### src/rtl/f2_ibuff_if.sv
// Port bundle for the fetch instruction buffer: I-cache request/response,
// resteer inputs from ROB/BR/D1, and the line presented to decode stage 1.
interface f2_ibuff_if #(
  parameter int XLEN    = 32,
  parameter int EPOCH_W = 3
);
  logic               fetch_req;
  logic [XLEN-1:0]    fetch_addr;
  logic [EPOCH_W-1:0] fetch_epoch;
  logic               fetch_gnt;
  logic               line_valid;
  logic [511:0]       line_data;
  logic [EPOCH_W-1:0] line_epoch;
  logic               line_exception;
  logic               resteer_ROB;
  logic [XLEN-1:0]    resteer_target_ROB;
  logic               resteer_BR;
  logic [XLEN-1:0]    resteer_target_BR;
  logic               resteer_D1;
  logic [XLEN-1:0]    resteer_target_D1;
  logic               d1_ready;
  logic               ibuff_valid;
  logic [511:0]       IBuff_out;
  logic [XLEN-1:0]    pc_out;
  logic               exception_out;

  // Buffer side
  modport master (
    output fetch_req, fetch_addr, fetch_epoch,
    output ibuff_valid, IBuff_out, pc_out, exception_out,
    input  fetch_gnt, line_valid, line_data, line_epoch, line_exception,
    input  resteer_ROB, resteer_target_ROB, resteer_BR, resteer_target_BR,
    input  resteer_D1, resteer_target_D1, d1_ready
  );

  // I-cache / pipeline side
  modport slave (
    input  fetch_req, fetch_addr, fetch_epoch,
    input  ibuff_valid, IBuff_out, pc_out, exception_out,
    output fetch_gnt, line_valid, line_data, line_epoch, line_exception,
    output resteer_ROB, resteer_target_ROB, resteer_BR, resteer_target_BR,
    output resteer_D1, resteer_target_D1, d1_ready
  );
endinterface

### src/rtl/f2_ibuff.sv
// Fetch-stage instruction line buffer. Issues sequential 64B line requests
// under a credit limit, queues epoch-matching responses, tracks the fetch PC
// at halfword granularity and stitches the next line's first halfword in
// when a 32-bit instruction straddles a line boundary.
//
//   state   | meaning
//   --------+-------------------------------------------------------------
//   ST_RUN  | normal fetch: requests issued, instructions presented
//   ST_HALT | a faulting line was consumed; no requests, nothing presented
//           | until the next resteer
module f2_ibuff #(
  parameter int              XLEN     = 32,
  parameter int              DEPTH    = 4,
  parameter int              EPOCH_W  = 3,
  parameter logic [XLEN-1:0] RESET_PC = '0
) (
  input logic        clk,
  input logic        rst,
  f2_ibuff_if.master bus
);

  localparam int PTR_W = $clog2(DEPTH);
  localparam int CNT_W = PTR_W + 1;
  localparam logic [CNT_W:0] DEPTH_C = (CNT_W + 1)'(DEPTH);

  typedef enum logic {ST_RUN, ST_HALT} state_t;

  state_t             state, state_nxt;
  logic [XLEN-1:0]    pc, pc_nxt, pc_adv;
  logic [XLEN-1:0]    faddr, faddr_nxt;
  logic [EPOCH_W-1:0] epoch, epoch_nxt;
  logic [PTR_W-1:0]   rd_ptr, rd_ptr_nxt, wr_ptr, wr_ptr_nxt, rd_ptr_p1;
  logic [CNT_W-1:0]   count, count_nxt, outst, outst_nxt;
  logic [CNT_W:0]     occ;

  logic [511:0]       q_data [DEPTH];
  logic [DEPTH-1:0]   q_exc;

  logic               resteer_any;
  logic [XLEN-1:0]    tgt;
  logic [511:0]       head_line, stitched;
  logic               head_exc, head_present, second_present;
  logic [5:0]         s;
  logic               compressed, crossing, exc_raw, valid_int;
  logic               consume, push, pop, req, fire;

  // Resteer arbitration: ROB over BR over D1
  always_comb begin
    resteer_any = bus.resteer_ROB | bus.resteer_BR | bus.resteer_D1;
    if (bus.resteer_ROB)     tgt = bus.resteer_target_ROB;
    else if (bus.resteer_BR) tgt = bus.resteer_target_BR;
    else                     tgt = bus.resteer_target_D1;
  end

  assign rd_ptr_p1      = rd_ptr + PTR_W'(1);
  assign head_line      = q_data[rd_ptr];
  assign head_exc       = q_exc[rd_ptr];
  assign head_present   = (count != '0);
  assign second_present = (count >= CNT_W'(2));
  assign s              = pc[5:0];
  // Byte at offset s sits at bit 8*(63-s); its two low bits decide the length.
  assign compressed     = (head_line[{~s, 3'b000} +: 2] != 2'b11);
  assign crossing       = (s == 6'd62) && !compressed;
  assign exc_raw        = head_exc | (crossing & second_present & q_exc[rd_ptr_p1]);
  assign valid_int      = head_present && !resteer_any && (state == ST_RUN) &&
                          (!crossing || second_present || head_exc);
  assign stitched       = crossing ? {q_data[rd_ptr_p1][511:496], head_line[495:0]}
                                   : head_line;

  assign consume = valid_int && bus.d1_ready;
  assign push    = bus.line_valid && (bus.line_epoch == epoch);
  assign occ     = {1'b0, count} + {1'b0, outst};
  assign req     = !rst && (state == ST_RUN) && (occ < DEPTH_C);
  assign fire    = req && bus.fetch_gnt;
  assign pc_adv  = pc + (compressed ? XLEN'(2) : XLEN'(4));

  // Next-state: resteer flush overrides consume, request and response bookkeeping
  always_comb begin
    state_nxt  = state;
    pc_nxt     = pc;
    faddr_nxt  = faddr;
    epoch_nxt  = epoch;
    rd_ptr_nxt = rd_ptr;
    wr_ptr_nxt = wr_ptr;
    count_nxt  = count;
    outst_nxt  = outst;
    pop        = 1'b0;
    if (resteer_any) begin
      state_nxt  = ST_RUN;
      pc_nxt     = tgt & ~XLEN'(1);
      faddr_nxt  = tgt & ~XLEN'(63);
      epoch_nxt  = epoch + EPOCH_W'(1);
      rd_ptr_nxt = '0;
      wr_ptr_nxt = '0;
      count_nxt  = '0;
      outst_nxt  = '0;
    end else begin
      if (consume) begin
        if (exc_raw) begin
          state_nxt = ST_HALT;
        end else begin
          pc_nxt = pc_adv;
          pop    = (pc_adv[XLEN-1:6] != pc[XLEN-1:6]);
        end
      end
      if (fire) faddr_nxt = faddr + XLEN'(64);
      if (push) wr_ptr_nxt = wr_ptr + PTR_W'(1);
      if (pop)  rd_ptr_nxt = rd_ptr + PTR_W'(1);
      count_nxt = count + CNT_W'(push) - CNT_W'(pop);
      outst_nxt = outst + CNT_W'(fire) - CNT_W'(push);
    end
  end

  // State and pointer registers
  always_ff @(posedge clk or posedge rst) begin
    if (rst) begin
      state  <= ST_RUN;
      pc     <= RESET_PC;
      faddr  <= RESET_PC & ~XLEN'(63);
      epoch  <= '0;
      rd_ptr <= '0;
      wr_ptr <= '0;
      count  <= '0;
      outst  <= '0;
    end else begin
      state  <= state_nxt;
      pc     <= pc_nxt;
      faddr  <= faddr_nxt;
      epoch  <= epoch_nxt;
      rd_ptr <= rd_ptr_nxt;
      wr_ptr <= wr_ptr_nxt;
      count  <= count_nxt;
      outst  <= outst_nxt;
    end
  end

  // Line storage; contents are only observed through count-qualified pointers
  always_ff @(posedge clk) begin
    if (push) begin
      q_data[wr_ptr] <= bus.line_data;
      q_exc[wr_ptr]  <= bus.line_exception;
    end
  end

  assign bus.fetch_req     = req;
  assign bus.fetch_addr    = faddr;
  assign bus.fetch_epoch   = epoch;
  assign bus.ibuff_valid   = valid_int;
  assign bus.IBuff_out     = valid_int ? stitched : '0;
  assign bus.pc_out        = pc;
  assign bus.exception_out = valid_int & exc_raw;

endmodule

### src/flat_wrapper.sv
// flat-port wrapper written by rule: the top's interface ports become plain ports
module f2_ibuff_flat 
#(
  parameter int              XLEN     = 32,
  parameter int              DEPTH    = 4,
  parameter int              EPOCH_W  = 3,
  parameter logic [XLEN-1:0] RESET_PC = '0
)
  (clk, rst, bus_fetch_req, bus_fetch_addr, bus_fetch_epoch, bus_ibuff_valid, bus_IBuff_out, bus_pc_out, bus_exception_out, bus_fetch_gnt, bus_line_valid, bus_line_data, bus_line_epoch, bus_line_exception, bus_resteer_ROB, bus_resteer_target_ROB, bus_resteer_BR, bus_resteer_target_BR, bus_resteer_D1, bus_resteer_target_D1, bus_d1_ready);
  f2_ibuff_if #(.XLEN(XLEN), .EPOCH_W(EPOCH_W)) bus_i ();
  input logic clk;
  input logic rst;
  output wire logic [$bits(bus_i.fetch_req)-1:0] bus_fetch_req;
  output wire logic [$bits(bus_i.fetch_addr)-1:0] bus_fetch_addr;
  output wire logic [$bits(bus_i.fetch_epoch)-1:0] bus_fetch_epoch;
  output wire logic [$bits(bus_i.ibuff_valid)-1:0] bus_ibuff_valid;
  output wire logic [$bits(bus_i.IBuff_out)-1:0] bus_IBuff_out;
  output wire logic [$bits(bus_i.pc_out)-1:0] bus_pc_out;
  output wire logic [$bits(bus_i.exception_out)-1:0] bus_exception_out;
  input wire logic [$bits(bus_i.fetch_gnt)-1:0] bus_fetch_gnt;
  input wire logic [$bits(bus_i.line_valid)-1:0] bus_line_valid;
  input wire logic [$bits(bus_i.line_data)-1:0] bus_line_data;
  input wire logic [$bits(bus_i.line_epoch)-1:0] bus_line_epoch;
  input wire logic [$bits(bus_i.line_exception)-1:0] bus_line_exception;
  input wire logic [$bits(bus_i.resteer_ROB)-1:0] bus_resteer_ROB;
  input wire logic [$bits(bus_i.resteer_target_ROB)-1:0] bus_resteer_target_ROB;
  input wire logic [$bits(bus_i.resteer_BR)-1:0] bus_resteer_BR;
  input wire logic [$bits(bus_i.resteer_target_BR)-1:0] bus_resteer_target_BR;
  input wire logic [$bits(bus_i.resteer_D1)-1:0] bus_resteer_D1;
  input wire logic [$bits(bus_i.resteer_target_D1)-1:0] bus_resteer_target_D1;
  input wire logic [$bits(bus_i.d1_ready)-1:0] bus_d1_ready;
  assign bus_fetch_req = bus_i.fetch_req;
  assign bus_fetch_addr = bus_i.fetch_addr;
  assign bus_fetch_epoch = bus_i.fetch_epoch;
  assign bus_ibuff_valid = bus_i.ibuff_valid;
  assign bus_IBuff_out = bus_i.IBuff_out;
  assign bus_pc_out = bus_i.pc_out;
  assign bus_exception_out = bus_i.exception_out;
  assign bus_i.fetch_gnt = bus_fetch_gnt;
  assign bus_i.line_valid = bus_line_valid;
  assign bus_i.line_data = bus_line_data;
  assign bus_i.line_epoch = bus_line_epoch;
  assign bus_i.line_exception = bus_line_exception;
  assign bus_i.resteer_ROB = bus_resteer_ROB;
  assign bus_i.resteer_target_ROB = bus_resteer_target_ROB;
  assign bus_i.resteer_BR = bus_resteer_BR;
  assign bus_i.resteer_target_BR = bus_resteer_target_BR;
  assign bus_i.resteer_D1 = bus_resteer_D1;
  assign bus_i.resteer_target_D1 = bus_resteer_target_D1;
  assign bus_i.d1_ready = bus_d1_ready;
  f2_ibuff #(.XLEN(XLEN), .DEPTH(DEPTH), .EPOCH_W(EPOCH_W), .RESET_PC(RESET_PC)) u_core (.clk(clk), .rst(rst), .bus(bus_i));
endmodule
### config.mk
export PLATFORM = ihp-sg13g2
export DESIGN_NAME = f2_ibuff_flat
export DESIGN_NICKNAME = d
export VERILOG_FILES = /design/src/rtl/f2_ibuff_if.sv /design/src/rtl/f2_ibuff.sv /design/src/flat_wrapper.sv
export SDC_FILE = /design/constraint.sdc
export NUM_CORES = 2
export LEC_CHECK = 0
export BUFFER_PORTS_ARGS = -buffer_cell sg13g2_buf_1
export CAP_MARGIN = 20
export CORE_ASPECT_RATIO = 0.9
export CORE_MARGIN = 24
export CORE_UTILIZATION = 53
export DETAILED_ROUTE_END_ITERATION = 7
export PLACE_DENSITY = 0.79
export SYNTH_ARGS = -nofsm -noshare
export SYNTH_HDL_FRONTEND = slang
export SYNTH_SLANG_ARGS = --single-unit
### constraint.sdc
create_clock -name clk -period 2 [get_ports clk]
set_input_delay 0.3 -clock clk [delete_from_list [all_inputs] [get_ports clk]]
set_output_delay 0.3 -clock clk [all_outputs]
set_load 0.02 [all_outputs]
== Yosys cells after proc, flatten, opt, wreduce, memory -nomap -nowiden ==
Memories as Yosys holds them, arrays and structs flattened.
Index checks and enable logic that the tools add are counted.

* Memories: 1
* Word-level logic and storage cells: 95
* Bits in writable memories: 2048
* Bits of input ports: 620
* Register bits: 82
* Bits in latches: 0
* Output and inout port bits: 582
* Bits in read-only memories: 0

{| class="wikitable"
|+ Memories
! memory !! words !! bits a word !! rd ports !! clocked after memory_dff !! write ports !! RTL line !! RTL
|-
| u_core.q_data || 4 || 512 || 2 || 0 || 1 || f2_ibuff.sv:36 || <nowiki>logic [511:0] q_data [DEPTH];</nowiki>
|}

* Equality and inequality tests: 5
* Add/sub/neg operators: 10
* Shifts and indexed selects: 1
* Muxes and demuxes: 31
* Reduce and logical (&&, ||, !) cells: 24
* Multipliers: 0
* Bitwise gates (word level): 8
* Divide/modulo/power cells: 0
* Order comparisons: 6

{| class="wikitable"
|+ Operators with widths
! kind !! count
|-
| $mux W512 || 2
|-
| $shiftx A512 B10 Y2 || 1
|-
| $mux W32 || 7
|-
| $add A32 B32 Y32 || 1
|-
| $add A32 B7 Y32 const B || 1
|-
| $ne A26 B26 Y1 || 1
|-
| $mux W1 || 11
|-
| $logic_and A1 B1 Y1 || 10
|-
| $reduce_bool A2 Y1 || 5
|-
| $lt A2 B3 Y1 const B || 3
|-
| $mux W3 || 3
|-
| $mux W2 || 4
|-
| $add A3 B1 Y3 || 2
|-
| $eq A6 B6 Y1 const B || 1
|-
| $not A6 Y6 || 1
|-
| $sub A3 B1 Y3 || 2
|-
| $add A2 B1 Y2 const B || 2
|-
| $add A3 B3 Y4 || 1
|-
| $bmux W1 S2 || 2
|-
| $bwmux W4 || 1
|-
| $logic_not A1 Y1 || 4
|-
| $lt A4 B3 Y1 const B || 1
|-
| $reduce_and A2 Y1 || 2
|-
| $add A3 B1 Y3 const B || 1
|-
| 11 further kinds || 16
|}

== Logic depth before layout (Yosys ltp) ==
* Depth in word-level cells: 14
* Depth in mapped cells: 17
* Depth with buffers taken out: 9

== Worst setup path before layout ==
Ideal clock, no wire load.

* Path kind: register -> output
* Start point: reg u_core.rd_ptr[0]
* End point: out bus_IBuff_out[100]
* Required time: 1700 ps
* Path buffers: 8
* Data arrival time: 1799 ps
* Path slack: -99 ps
* Stages on the path, launching flop included: 18
* Cell sequence: dfrbpq_1 buf_16 buf_16 mux4_1 nand2_1 a221oi_1 and4_1 buf_8 nand2_2 buf_8 nor4_2 nand2b_1 buf_8 inv_8 buf_16 buf_16 buf_16 and2_1

* Longest elaborated chain between the ends: 10
* Elaborated cells on any way between the ends: 13
* Those cells by class: 1 x eq/ne; 1 x shift; 4 x mux; 6 x reduce/logical; 1 x memory

{| class="wikitable"
|+ RTL lines
! item !! RTL line !! RTL
|-
| start, declared || f2_ibuff.sv:32 || <nowiki>logic [PTR_W-1:0] rd_ptr, rd_ptr_nxt, wr_ptr, wr_ptr_nxt, rd_ptr_p1;</nowiki>
|-
| start signal, assigned || f2_ibuff.sv:130 || <nowiki>rd_ptr <= rd_ptr_nxt;</nowiki>
|-
| $mem_v2 Z4 W512 || n/a ||
|-
| $shiftx A512 B10 Y2 || f2_ibuff.sv:62 || <nowiki>assign compressed = (head_line[{~s, 3'b000} +: 2] != 2'b11);</nowiki>
|-
| $ne A2 B2 Y1 || f2_ibuff.sv:62 ||
|-
| $logic_not A1 Y1 || f2_ibuff.sv:63 || <nowiki>assign crossing = (s == 6'd62) && !compressed;</nowiki>
|-
| $logic_and A1 B1 Y1 || f2_ibuff.sv:63 ||
|-
| $logic_not A1 Y1 || f2_ibuff.sv:66 || <nowiki>(!crossing || second_present || head_exc);</nowiki>
|-
| $logic_or A1 B1 Y1 (2 in series) || f2_ibuff.sv:66 ||
|-
| $logic_and A1 B1 Y1 || f2_ibuff.sv:65 || <nowiki>assign valid_int = head_present && !resteer_any && (state == ST_RUN) &&</nowiki>
|-
| $mux W512 * || f2_ibuff.sv:149 || <nowiki>assign bus.IBuff_out = valid_int ? stitched : '0;</nowiki>
|-
| end, declared || flat_wrapper.sv:17 || <nowiki>output wire logic [$bits(bus_i.IBuff_out)-1:0] bus_IBuff_out;</nowiki>
|}

Every way passes the cells marked *; elsewhere a longest branch is shown, timed or not. The select of a mux whose other input is x is not followed.

== Worst setup path after layout ==
* Start point: reg u_core.rd_ptr[0]
* End point: out bus_IBuff_out[151]

The elaborated chain is that of the path after synthesis.

==> impl_metrics.ini <==
[run_status]
status = finished with violations
failed_checks = max-fanout violations, negative setup slack

[power_and_ir_drop]
ir_worst_vdd_mv = 20.1
p_per_area_mw_per_mm2 = 523
leakage_nw = 8660
p_total_mw = 128

[synthesis]
synth-simple-area-share_pct = 4.22
ys_types = 37
synthCells = 6965
synth_mux_area_share_pct = 31.4
yosys_warnings = 1
synth-compound-area-share_pct = 1.48
syn_area_mm2 = 0.183
ys_seq_elements = 2123
synth_comb_area_leader = multiplexers
seq_area_frac_synth_pct = 56.8
synth_xor_area_share_pct = 0.111
avgSynthCellArea_um2 = 26.3

[floorplan]
core_area_mm2 = 0.342
io-pin-count = 1202
nWellTaps = 0
die_area_mm2 = 0.404
fp.dieW_um = 667
row_count = 146
die_y_um = 606
start_util_pct = 53.6

[final_layout]
area_growth_pct = 33.6
layout.nets = 11700
utilization_pct = 71.6
fillers = 12400
drive_gt1_share_pct = 15.9

[clock_network]
numClockSinks = 2123
clkSlewWorstSetupHoldPaths_ps = 30
cts_max_level = 6
cts_tree = done
clock_latency_ps = 470
clock_path_buffers = 4
cts-root-buf = buf_16
cts_buffers = 347

[worst_setup_path]
cp_data_arrival_time_ps = 2560
cp-start-kind = flop
cp_data_required_time_ps = 1700
critPathMaxFanout = 8
cp-end-kind = output pin
crit_type = flop to output pin

[grt]
grt_overflow = 0
grt_pass1_vias = 74700
grt_pass1_wl_um = 677000
grt.total_usage_pct = 14.8
antenna_found_initial = 87
grt_max_degree = 17

[timing]
slew_headroom_pct = 79.8
min_period_ps = 2860
fin_crit_sh_pct = 143
finalSetupViolCount = 622
tightest_slew_ps = 507
drv_slew = 0
grt_setup_unrepaired = yes
hold_viol = 0
finClkSkew_ps = 20.3
max_freq_ghz = 0.350
layout_setup_ws_ps = -857
drv_fanout = 1

[detailed_routing]
vias_per_cell = 6.55
wl_um = 512000
wire_per_inst_um = 46.1
drtPass1Iterations = 5
drt_iter0_markers = 6261
num_vias = 72800
antenna_left = 0
drcViolationCount = 0

[placed_design]
detailed_place_hpwl_um = 354000
io_buffers = 1191
gp_congestion = 0.622

[flow_run]
drv_cap = 0

[hold_path]
worstHoldPathType = input pin to flop
==> through the flow <==
stage / TNS, ps / cells / hold WS (ps) / cell area (um^2) / setup WS [ps]
finish: -402070 / 11100 / 149 / 245000 / -857
global route: -626170 / 11100 / 0.494 / 245000 / -1200
CTS: -536090 / 11100 / 0.361 / 240000 / -1080
detailed placement: -272460 / 10200 / 296 / 209000 / -665
global placement: -234140 / 10200 / 284 / 209000 / -632
floorplan: -20060 / 9022 / 281 / 199000 / -57.3
==> power by group <==
group	internal, mW	switching (mW)
Clock	27.5	14.1
Combinational	9.85	7.38
Sequential	66.4	2.76
==> Yosys cell counts (all sizes together) <==
cell type,instances,area [um^2]
and3,10,127
xnor2,14,203
nand3b,4,50.8
nor2b,10,90.7
nor4,12,152
or4,1,14.5
or3,2,25.4
nand2b,8,72.6
nand4,22,240
nor2,81,595
and2,510,4630
nand2,91,671
tielo,1,7.26
a21oi,97,880
or2,5,45.4
a22oi,50,542
a21o,31,394
mux4,529,20200
nand3,60,544
inv,52,296
and4,15,218
tiehi,1,7.26
nor3,25,249
dfrbpq,2123,104000
o21ai,65,590
a221oi,21,305
mux2,2054,37300
buf,1071,10700
==> repair_timing <==
action                                  4_1_cts  5_1_grt
setup buffers                                24       19
endpoints found under the setup margin      595     1043
resized for setup                           729      528
endpoints found under the hold margin      2037        0
hold buffers                                511        0
pin swaps                                    13        4
==> cell families after synthesis <==
logic type,Yosys count
muxes,2583
DFF,2123
buffers and inverters,1123
and+or+nand+nor,856
AOI/OAI and AO/OA,264
xor gates and xnor gates,14
other,2
==> registers in the layout (all words and copies together) (netlist names) <==
register                count
u_core.bus.fetch_addr      26
u_core.bus.fetch_epoch      3
u_core.bus.pc_out          31
u_core.count                3
u_core.outst                3
u_core.q_data            2048
u_core.q_exc                4
u_core.rd_ptr               2
u_core.state                1
u_core.wr_ptr               2
==> layout by cell type (no fill, tap or decap), types with 65 or more instances in the layout <==
master | netlist | routed
buf_16 | 47 | 492
mux2_1 | 2054 | 2054
dlygate4sd3_1 | 0 | 511
a21oi_1 | 97 | 92
buf_1 | 735 | 1277
nand2_1 | 88 | 87
nor2_1 | 79 | 79
and2_1 | 510 | 116
tiehi | 1 | 2052
dfrbpq_1 | 2123 | 2122
and2_2 | 0 | 394
buf_4 | 38 | 106
o21ai_1 | 65 | 65
buf_2 | 226 | 190
buf_8 | 25 | 557
mux4_1 | 529 | 529
==> metal layers <==
layer	wire length (um)	part of all wire (%)	global-route usage [%]	up-vias
Metal3	217000	42	23.6	3549
Metal5	2670	0.52	0.299	-
Metal1	-	-	-	33200
Metal4	38700	7.6	2.08	195
Metal2	254000	50	34.4	35800
==> final cells by class <==
class / count / area, um^2 / share of cell area, %
Sequential cell: 2123 / 104000 / 42.5
Multi-Input combinational cell: 3717 / 68800 / 28.1
Timing Repair Buffer: 2755 / 39200 / 16.0
Clock buffer: 378 / 17100 / 7.01
Tie cell: 2059 / 14900 / 6.11
Inverter: 52 / 296 / 0.121
Antenna cell: 27 / 147 / 0.0601
==> critical path, cell delays in order, from the launching register on <==
cell and delay [ps]:
dfrbpq_2 250, buf_8 120, buf_8 80, buf_1 290, buf_1 330, buf_1 430, mux4_1 380, and2_2 130
buf_8 80
==> path summary, 6_finish.rpt <==
check,start,end,slack (ps),cells after the start
max in group asynchronous,rst,u_core.bus.fetch_addr[6],1150,4
worst max register to register,u_core.rd_ptr[0],u_core.bus.pc_out[27],-550,14
worst min-delay path,bus_line_data[433],u_core.q_data[1][433],150,2
worst max-delay path,u_core.rd_ptr[0],bus_IBuff_out[151],-860,8
worst min register to register,u_core.bus.fetch_addr[12],u_core.bus.fetch_addr[12],310,2
min in group asynchronous,rst,u_core.bus.pc_out[15],270,2
Note: power is estimated with default switching activity, not from simulation.
